## src/rtl/sndreg_snoop.sv

```systemverilog
// sndreg_snoop: passive snooper for DMG sound-channel-1 register writes.
//
// Watches the asynchronous DMG CPU bus, filters the write strobe, and mirrors
// NR11..NR14 and NR52 into registered outputs in the clk_8m domain.
//
// Ports
//   clk_8m      in   8 MHz system clock, rising edge
//   rst         in   synchronous active-high reset
//   bus_addr    in   [15:0] CPU address bus (async)
//   bus_data    in   [7:0]  CPU data bus (async)
//   bus_wr_n    in   CPU write strobe, active low (async)
//   freq        out  [10:0] {NR14[2:0], NR13[7:0]}
//   start_sound out  one-cycle channel-1 trigger
//   duty        out  [1:0] NR11[7:6]
//   env_init    out  [3:0] NR12[7:4]
//   env_dir     out  NR12[3]
//   env_pace    out  [2:0] NR12[2:0]
//   snd_on      out  NR52[7], master sound enable
module sndreg_snoop #(
  parameter int unsigned FILT_MIN = 2
) (
  input  logic        clk_8m,
  input  logic        rst,
  input  logic [15:0] bus_addr,
  input  logic [7:0]  bus_data,
  input  logic        bus_wr_n,
  output logic [10:0] freq,
  output logic        start_sound,
  output logic [1:0]  duty,
  output logic [3:0]  env_init,
  output logic        env_dir,
  output logic [2:0]  env_pace,
  output logic        snd_on
);

  localparam logic [2:0]  FiltMin  = 3'(FILT_MIN);
  localparam logic [15:0] AddrNr11 = 16'hFF11;
  localparam logic [15:0] AddrNr12 = 16'hFF12;
  localparam logic [15:0] AddrNr13 = 16'hFF13;
  localparam logic [15:0] AddrNr14 = 16'hFF14;
  localparam logic [15:0] AddrNr52 = 16'hFF26;

  // Two-flop synchronizers. The multi-bit buses may be sampled mid-transition,
  // but they are stable throughout a real low phase, and only the last
  // low-phase sample is ever committed.
  logic [15:0] r_addr_s1, r_addr_s2;
  logic [7:0]  r_data_s1, r_data_s2;
  logic        r_wr_n_s1, r_wr_n_s2;

  // Strobe filter and last-low-phase hold register.
  logic [2:0]  r_cnt;
  logic [15:0] r_hold_addr;
  logic [7:0]  r_hold_data;

  // Mirrored register state.
  logic [10:0] r_freq;
  logic        r_start;
  logic [1:0]  r_duty;
  logic [3:0]  r_env_init;
  logic        r_env_dir;
  logic [2:0]  r_env_pace;
  logic        r_snd_on;

  logic        w_commit;
  logic [10:0] w_freq_d;
  logic        w_start_d;
  logic [1:0]  w_duty_d;
  logic [3:0]  w_env_init_d;
  logic        w_env_dir_d;
  logic [2:0]  w_env_pace_d;
  logic        w_snd_on_d;
  logic        w_dac_on;

  always_ff @(posedge clk_8m) begin
    if (rst) begin
      r_addr_s1 <= '0;
      r_addr_s2 <= '0;
      r_data_s1 <= '0;
      r_data_s2 <= '0;
      // Strobe synchronizers clear to the idle (high) level so reset itself
      // never looks like a low phase.
      r_wr_n_s1 <= 1'b1;
      r_wr_n_s2 <= 1'b1;
    end else begin
      r_addr_s1 <= bus_addr;
      r_addr_s2 <= r_addr_s1;
      r_data_s1 <= bus_data;
      r_data_s2 <= r_data_s1;
      r_wr_n_s1 <= bus_wr_n;
      r_wr_n_s2 <= r_wr_n_s1;
    end
  end

  always_ff @(posedge clk_8m) begin
    if (rst) begin
      r_cnt       <= '0;
      r_hold_addr <= '0;
      r_hold_data <= '0;
    end else if (!r_wr_n_s2) begin
      if (r_cnt != 3'd7) begin
        r_cnt <= r_cnt + 3'd1;
      end
      r_hold_addr <= r_addr_s2;
      r_hold_data <= r_data_s2;
    end else begin
      r_cnt <= '0;
    end
  end

  // The counter is zero on every high cycle except the first one after a low
  // phase, so this fires once per qualifying strobe.
  assign w_commit = r_wr_n_s2 && (r_cnt >= FiltMin);
  assign w_dac_on = ({r_env_init, r_env_dir} != 5'd0);

  always_comb begin
    w_freq_d     = r_freq;
    w_start_d    = 1'b0;
    w_duty_d     = r_duty;
    w_env_init_d = r_env_init;
    w_env_dir_d  = r_env_dir;
    w_env_pace_d = r_env_pace;
    w_snd_on_d   = r_snd_on;

    if (w_commit) begin
      if (r_hold_addr == AddrNr52) begin
        w_snd_on_d = r_hold_data[7];
        // Power-off wipes the channel registers.
        if (r_snd_on && !r_hold_data[7]) begin
          w_freq_d     = '0;
          w_duty_d     = '0;
          w_env_init_d = '0;
          w_env_dir_d  = 1'b0;
          w_env_pace_d = '0;
        end
      end else if (r_snd_on) begin
        case (r_hold_addr)
          AddrNr11: w_duty_d = r_hold_data[7:6];
          AddrNr12: begin
            w_env_init_d = r_hold_data[7:4];
            w_env_dir_d  = r_hold_data[3];
            w_env_pace_d = r_hold_data[2:0];
          end
          AddrNr13: w_freq_d[7:0] = r_hold_data;
          AddrNr14: begin
            w_freq_d[10:8] = r_hold_data[2:0];
            w_start_d      = r_hold_data[7] && w_dac_on;
          end
          default: ;
        endcase
      end
    end
  end

  always_ff @(posedge clk_8m) begin
    if (rst) begin
      r_freq     <= '0;
      r_start    <= 1'b0;
      r_duty     <= '0;
      r_env_init <= '0;
      r_env_dir  <= 1'b0;
      r_env_pace <= '0;
      r_snd_on   <= 1'b0;
    end else begin
      r_freq     <= w_freq_d;
      r_start    <= w_start_d;
      r_duty     <= w_duty_d;
      r_env_init <= w_env_init_d;
      r_env_dir  <= w_env_dir_d;
      r_env_pace <= w_env_pace_d;
      r_snd_on   <= w_snd_on_d;
    end
  end

  assign freq        = r_freq;
  assign start_sound = r_start;
  assign duty        = r_duty;
  assign env_init    = r_env_init;
  assign env_dir     = r_env_dir;
  assign env_pace    = r_env_pace;
  assign snd_on      = r_snd_on;

endmodule

```

## config.mk

```make
export PLATFORM = ihp-sg13g2
export DESIGN_NAME = sndreg_snoop
export DESIGN_NICKNAME = d
export VERILOG_FILES = /design/src/rtl/sndreg_snoop.sv
export SDC_FILE = /design/constraint.sdc
export NUM_CORES = 1
export LEC_CHECK = 0
export BUFFER_PORTS_ARGS = -buffer_cell sg13g2_buf_1
export CAP_MARGIN = 20
export CORE_UTILIZATION = 50
export DETAILED_ROUTE_END_ITERATION = 16
export GPL_TIMING_DRIVEN = 0
export PLACE_DENSITY = 0.73
export SYNTH_ARGS = -nofsm -noshare
export SYNTH_HDL_FRONTEND = slang
export SYNTH_SLANG_ARGS = --single-unit
```

## constraint.sdc

```tcl
create_clock -name clk_8m -period 1.45 [get_ports clk_8m]
set_input_delay 0.0725 -clock clk_8m [delete_from_list [all_inputs] [get_ports clk_8m]]
set_output_delay 0.0725 -clock clk_8m [all_outputs]
set_load 0.02 [all_outputs]
```

### After elaboration in Yosys (flattened, before gate mapping)

Index checks and enable logic that the tools add are counted.

* register bits after elaboration: 100
* latch bits: 0
* memory bits (writable): 0
* ROM bits: 0
* bits of input ports: 27
* output and inout bits: 23
* word-level logic and storage cells: 67
* memories kept: 0

* $add $sub $neg: 1
* multiply operators: 0
* div/mod/pow operators: 0
* order comparisons: 1
* equality and inequality tests: 7
* shift-type cells: 0
* mux-type cells: 21
* bitwise operators: 3
* reductions and logical operators: 17

Operator list (count)
* 16-bit equality test, second input constant: 5
* 11-bit two-way mux: 3
* 4-bit two-way mux: 4
* 4-bit AND reduction: 4
* 3-bit two-way mux: 5
* 2-bit nonzero test: 5
* 2-bit two-way mux: 4
* 8-bit two-way mux: 1
* 5-bit nonzero test: 1
* 5-bit OR reduction: 1
* 1-bit two-way mux: 4
* 3-bit by 1-bit adder with 3-bit output, second input constant: 1
* 3-bit by 2-bit greater-or-equal comparator with 1-bit output, second input constant: 1
* 1-bit logical AND: 3
* 3-bit inequality test, second input constant: 1
* 1-bit inverter: 3
* 2-bit by 1-bit inequality test with 1-bit output, second input constant: 1
* 2-bit AND reduction: 1
* 2-bit OR reduction: 1
* 1-bit logical NOT: 1

### Logic depth before layout (Yosys ltp)

Gate-level depths: netlist of the first run.

* depth after elaboration: 4
* gate-level depth with buffers: 6
* depth with buffers taken out: 5

### Worst setup path after synthesis of the first run

No wires, ideal clock.

* path kind: flip-flop to flip-flop
* start point: register r_hold_addr[13]
* end point: register r_env_init[2], in the netlist env_init[2]
* library setup time: 117 ps
* arrival: 975 ps
* required time: 1333 ps
* slack: 358 ps
* stages on the path, launching flop included: 7
* buffers on the path: 1
* clock period less this slack: 1092 ps
* path through: dfrbpq_1 nand4_1 nor4_2 nand3b_1 buf_4 nor3_2 a21o_1

* cells in the longest elaborated chain, start to end: 3
* elaborated cells between the ends (all ways): 7
* classes of those cells: 3 x eq/ne; 1 x mux; 3 x reduce/logical

RTL lines
* start: declaration: line 52 `logic [15:0] r_hold_addr;`
* start signal: assignment: line 103 `r_hold_addr <= r_addr_s2;`
* 16-bit equality test (on tied branches): line 125, 136
* 2-bit by 1-bit inequality test with 1-bit output (no source line) / 2-bit nonzero test (equally long branches)
* 4-bit AND reduction (no source line)
* end signal: assignment: line 167 `r_env_init <= w_env_init_d;`
* end: declaration: line 59 `logic [3:0] r_env_init;`

Several ways; a longest one is shown, not always the timed one.
A chain may end at the register's enable or synchronous reset.

### Final worst setup path of the first run

* start point: register r_hold_addr[13]
* end point: register r_env_init[0], in the netlist env_init[0]

The elaborated chain is that of the path after synthesis.

==> reports/metrics.yaml, run 1 <==
final.fill_count: 694
clock_skew_ps: 2.67
cp_slowest_cell: "nand4_1"
relSlewSlack: 0.858
via_per_inst: 5.06
antenna_found_initial: 0
dp_cells: 534
die_w_um: 157
path_class: "flop to flop"
wl_per_cell_um: 19.2
num_rows: 31
grt_pass1_vias: 3096
h-tree-depth: 4
required_ps: 1670
avgSynthCellArea_um2: 20.2
fin_hold_ws_ps: 24.0
gp_congestion: 0.489
swShare: 0.138
switchingPower_uw: 762
drt-initial-drc-count: 104
cts-buffers-inserted: 17
fin_total_pwr_mw: 5.52
num_vias: 2982
antenna_cells: 0
finalCritPeriodShare: 0.933
max_freq_mhz: 739
setup_viol: 0
synthDistinctLibCells: 30
cts_tree: "done"
arrival_ps: 1570
pwr-share-seq: 0.690
crit_path_start_kind: "flop"
grt_max_degree: 17
maxSlewViolCount: 0
path_delay_family: "simple AND/OR/NAND/NOR gates"
outcome: "complete, but fails checks"
die_h_um: 157
drv_fanout: 1
ys_seq_area_frac: 0.656
io_pins: 50
cts.clk_slew.worst_paths_ps: 40
setup_tns_ps: 0
drc: 0
worst_slack_ps: 97.5
crit_chain: "nand4_1 > nor4_2 > nand3b_1 > buf_4 > nor3_2 > a21o_1"
end_kind: "flop"
synth_area_leaders: "dfrbpq_1 66%, nor2b_1 7.2%, nand2b_1 4.4%"
die_area_um2: 24700
clk_latency_ps: 330
grt_overflow: 0
finalNetCount: 606
routed_wirelength_um: 11300
portBuffers: 48
synth_cells: 369
worst-path-buf-inv: 1
drive_above_1_share: 0.0645
synthFlopType: "dfrbpq_1"
min_period_ps: 1350
combPwrFrac: 0.036
yosys_warnings: 1
pre_cts_ws_ps: 64.1
clock-sinks: 100
holdCritPathClass: "primary input to flop"
grt_first_pass_wirelength_um: 18600
nWellTaps: 0
stdcell_count: 589
ctsRootBufferMaster: "buf_4"
grt_use_total: 0.0661
crit_path_max_fanout: 7
critPathMaxStageDelay_ps: 320
antenna_left: 0
violations: "max-fanout violations"
postCtsSetupRepairBufs: 0
ys_seq_elements: 100
maxCapViolations: 0
hold_viol_final: 0
dr.pass1.iters: 5
intPower_mw: 4.76
yosysTopAreaCell: "dfrbpq_1"
rsz0062_at_grt: "no"
cts_buffer_depth: 2
syn_to_final_growth_pct: 27.9
start_util: 0.523
power.density_nw_per_um2: 578
total_leakage_power_nw: 346
clkPwrFrac: 0.274
coreArea_um2: 14300
hpwl_um: 8450
worstMarginPinSlew_ps: 356
synth.top_cell.area_share: 0.656
syn_area_um2: 7470
ir_drop_v: 0.0102
-- placed cells by master (no fill, tap or decap) --
| master | n |
|---|---|
| nor2b_1 | 59 |
| and3_1 | 2 |
| or2_1 | 5 |
| buf_8 | 18 |
| nand3b_1 | 3 |
| a21oi_2 | 1 |
| nand4_1 | 5 |
| a221oi_1 | 1 |
| o21ai_1 | 25 |
| buf_4 | 2 |
| or3_1 | 2 |
| nand2b_1 | 36 |
| inv_1 | 17 |
| or4_1 | 2 |
| nor2_2 | 1 |
| nand3_1 | 3 |
| nor4_2 | 3 |
| a21oi_1 | 34 |
| mux2_1 | 1 |
| tiehi | 100 |
| buf_2 | 2 |
| nor2_1 | 3 |
| nor4_1 | 4 |
| nand2_2 | 2 |
| buf_1 | 80 |
| nor3_1 | 7 |
| dlygate4sd3_1 | 26 |
| nand2_1 | 29 |
| a21o_1 | 7 |
| nor3_2 | 9 |
| dfrbpq_1 | 100 |
-- final cells by class --
type	count	area, µm²	share of cell area
clock inverters	12	65.3	0.00684
inverters	5	27.2	0.00285
flip-flops and latches	100	4900	0.513
plain buffers	19	180	0.0188
clock buffers	17	392	0.0410
multi-input cells	244	2360	0.247
repair buffers	92	905	0.0947
tie cells	100	726	0.0759
-- worst paths after layout --
check / start / to / slack, ps / depth (start not counted)
setup / recovery: r_hold_addr[13]$_SDFFE_PP0N_ / env_init[0]$_SDFFE_PP0P_ / 100 / 6
hold / removal: rst / start_sound$_SDFF_PP0_ / 20 / 3
setup reg to reg: r_hold_addr[13]$_SDFFE_PP0N_ / env_init[0]$_SDFFE_PP0P_ / 100 / 6
hold reg to reg: r_addr_s1[9]$_SDFF_PP0_ / r_addr_s2[9]$_SDFF_PP0_ / 260 / 1
-- state kept, by name, indices dropped and copies added, names as in the netlist --
signal and cells:
r_hold_data 8, r_cnt 3, r_addr_s1 16, r_data_s1 8, env_init 4, r_data_s2 8, env_pace 3, snd_on 1
start_sound 1, r_addr_s2 16, r_wr_n_s2 1, duty 2, freq 11, r_hold_addr 16, env_dir 1, r_wr_n_s1 1
-- timing repair --
item                                   4_1_cts  5_1_grt
endpoints found under the hold margin       32        0
setup endpoints to repair                    0       14
hold buffers                                26        0
gates resized for setup                      0        2
-- Yosys cell counts, types with 2 or more instances --
library cell / count
or4_1: 2
or2_1: 5
nand2_1: 30
nor2b_1: 59
nand3_1: 3
nor4_2: 3
buf_8: 2
nor4_1: 4
nand4_1: 5
and3_1: 2
nor3_2: 9
o21ai_1: 25
nor2_1: 3
dfrbpq_1: 100
inv_1: 5
or3_1: 2
nand2b_1: 36
a21oi_1: 34
nor3_1: 7
buf_1: 15
nand3b_1: 3
a21o_1: 7
-- layer usage --
layer   vias up  routed length (µm)  track usage
Metal5        -                   7            0
Metal4        2                 366            0
Metal3       54                4730       0.0993
Metal2     1277                6190        0.173
Metal1     1649                   -            -
-- cells by family (layout without fill, tap and decap cells) --
group / after synthesis / after routing / share of synthesized area
simple gates: 175 / 175 / 0.226
flops: 100 / 100 / 0.656
compound gates: 68 / 68 / 0.0874
buf+inv: 24 / 145 / 0.0277
other cells: 1 / 100 / 0.000971
mux: 1 / 1 / 0.00243
-- worst register-to-register path, delay by kind of cell (launching register included) --
family                 cells  stage delay (ps)
AO/OA/AOI/OAI              1               90
AND/OR/NAND/NOR            4              820
flip-flops                 1              190
buffers and inverters      1              140
-- power groups by stage --
stage	Clock (mW)	Combinational, mW	Sequential, mW
after global placement	0	0.140	3.85
after CTS	1.56	0.196	3.81
after detailed placement	0	0.153	3.85
after global routing	1.67	0.225	3.81
after floorplan	0	0.109	3.84
final	1.51	0.199	3.81
-- metrics by stage --
step / cell area [µm²] / util
after floorplan: 8190 / -
after global placement: 8540 / 0.598
after detailed placement: 8670 / 0.607
after CTS: 9550 / 0.669
after global routing: 9560 / 0.669
final: 9560 / 0.669
Note: power is estimated with default switching activity, not from simulation.
==> run 2, diff against run 1 <==
ABC_AREA = 1   (was unset)
==> run 2 against run 1 <==
Against the previous run:
- hold slack gained 21 ps
- critical path type unchanged
- the flow still finishes with violations (max-fanout violations)
- synthesized area up 0.80%
- global-route usage hardly changed
- fmax grew 1.9%
- sequential cell count unchanged
- register-to-register slack better by 30 ps
- routed wire length down 1.7%
- clock power is essentially flat
- clock-buffer cell count unchanged
- setup slack improved by 25 ps
- via count increased by 1.9%
- die area is 0.62% higher
==> reports/metrics.yaml, run 2 <==
finalCritPeriodShare: 0.916
clock_skew_ps: 3.94
grt_max_degree: 17
ctsRootBufferMaster: "buf_4"
arrival_ps: 1550
routed-wl-metal4_um: 250
antenna_cells: 0
wl_metal2_um: 6410
violations: "max-fanout violations"
postCtsSetupRepairBufs: 0
yosysMostFrequentCell: "dfrbpq_1"
total_leakage_power_nw: 374
num_rows: 32
maxSlewViolCount: 0
drt-initial-drc-count: 169
avgSynthCellArea_um2: 17.9
rsz0062_at_grt: "yes"
drive_above_1_share: 0.0700
ys_seq_area_frac: 0.650
hpwl_um: 8510
yosys_warnings: 1
cts-buffers-inserted: 17
crit_path_start_kind: "flop"
grt_util_metal4: 0
coreArea_um2: 14800
antenna_found_initial: 0
gp_congestion: 0.482
start_util: 0.509
dp_cells: 589
num_vias: 3038
nWellTaps: 0
min_period_ps: 1330
crit_path_max_fanout: 8
synth_area_leaders: "dfrbpq_1 65%, nor2b_1 7.2%, nand2_1 5.9%"
clock-sinks: 100
r2r_setup_slack_ps: 120
synth_common_cells: "100 x dfrbpq_1, 61 x nand2_1, 60 x nor2b_1"
yosysTopAreaCell: "dfrbpq_1"
syn_area_um2: 7530
fin_hold_ws_ps: 44.6
h-tree-depth: 4
via_per_inst: 4.72
relSlewSlack: 0.903
grt_first_pass_wirelength_um: 18800
die_w_um: 158
ys_seq_elements: 100
io_pins: 50
hold_viol_final: 0
synthFlopType: "dfrbpq_1"
worst_slack_ps: 123
syn_to_final_growth_pct: 27.8
cts_tree: "done"
wl_metal3_um: 4450
drc: 0
ir_drop_v: 0.00702
path_class: "flop to flop"
grt_most_used_layer: "Metal2"
antenna_left: 0
maxCapViolations: 0
die_area_um2: 24900
metal3_usage: 0.0967
cts_buffer_depth: 2
finalNetCount: 660
outcome: "complete, but fails checks"
reg_top3: "r_addr_s1: 16 flops, r_addr_s2: 16 flops, r_hold_addr: 16 flops"
grt_use_total: 0.0658
layout_common_cells: "100 x dfrbpq_1, 100 x tiehi, 80 x buf_1, 61 x nand2_1, 60 x nor2b_1"
power.density_nw_per_um2: 580
use_metal2: 0.175
required_ps: 1670
drv_fanout: 1
stdcell_count: 643
synth.top_cell.area_share: 0.650
max_freq_mhz: 753
routed_wirelength_um: 11100
die_h_um: 158
grt_pass1_vias: 3198
synth_cells: 421
pre_cts_ws_ps: 2.22
synthDistinctLibCells: 19
setup_viol: 0
worstMarginPinSlew_ps: 243
wl_per_cell_um: 17.3
end_kind: "flop"
clk_latency_ps: 340
portBuffers: 48
grt_overflow: 0
dr.pass1.iters: 4
final.fill_count: 737
cts.clk_slew.worst_paths_ps: 30
holdCritPathClass: "primary input to flop"
fin_util: 0.650
-- run 2: cell families after synthesis --
group,after synthesis,synth area share
buffers and inverters,67,0.0600
flip-flops,100,0.650
AND/OR/NAND/NOR,188,0.210
AO/OA/AOI/OAI,65,0.0785
other,1,0.000964
-- run 2: timing repair --
action | CTS | global route
hold buffers | 25 | 0
resized for setup | 2 | 2
hold endpoints to repair | 25 | 0
endpoints found under the setup margin | 3 | 17
-- run 2: power by group --
group	internal (mW)	total, mW	switching, mW
registers	3.82	3.84	0.0207
logic	0.107	0.221	0.114
clock network	0.857	1.52	0.663
-- run 2: cell type report --
| class | instances | area (µm²) | area share |
|---|---|---|---|
| clock buffer | 17 | 392 | 0.0407 |
| multi-input combinational | 253 | 2170 | 0.226 |
| sequential | 100 | 4900 | 0.509 |
| buffer | 22 | 200 | 0.0207 |
| inverter | 45 | 252 | 0.0262 |
| tie | 100 | 726 | 0.0754 |
| timing repair buffer | 94 | 916 | 0.0952 |
| clock inverter | 12 | 65.3 | 0.00679 |
-- run 2: stage by stage --
step                instance area [µm²]  setup TNS (ps)  total power, mW
floorplan                          8250               0             4.01
global placement                   8600               0             4.05
detailed placement                 8750               0             4.06
CTS                                9620               0             5.63
global route                       9620           -6.04             5.77
finish                             9620               0             5.59
-- run 2: per-layer routing --
layer,share of wire,vias to the layer above
Metal1,-,1737
Metal2,0.58,1256
Metal3,0.40,45
Metal4,0.023,0
Metal5,0,-
-- run 2: path summary, 6_finish.rpt --
path,start,endpoint,depth (start not counted)
max,r_cnt[1]$_SDFFE_PP0P_,env_pace[0]$_SDFFE_PP0P_,9
min reg2reg,r_addr_s1[10]$_SDFF_PP0_,r_addr_s2[10]$_SDFF_PP0_,1
max reg2reg,r_cnt[1]$_SDFFE_PP0P_,env_pace[0]$_SDFFE_PP0P_,9
min,rst,r_data_s2[2]$_SDFF_PP0_,3
-- run 2: critical path: stages, from the launching register on --
cell and delay [ps]:
dfrbpq_1 220, o21ai_1 130, nor2b_1 100, nor2b_1 130, buf_4 100, buf_2 120
buf_4 120, buf_2 120, nand3_1 90, nor2b_1 90
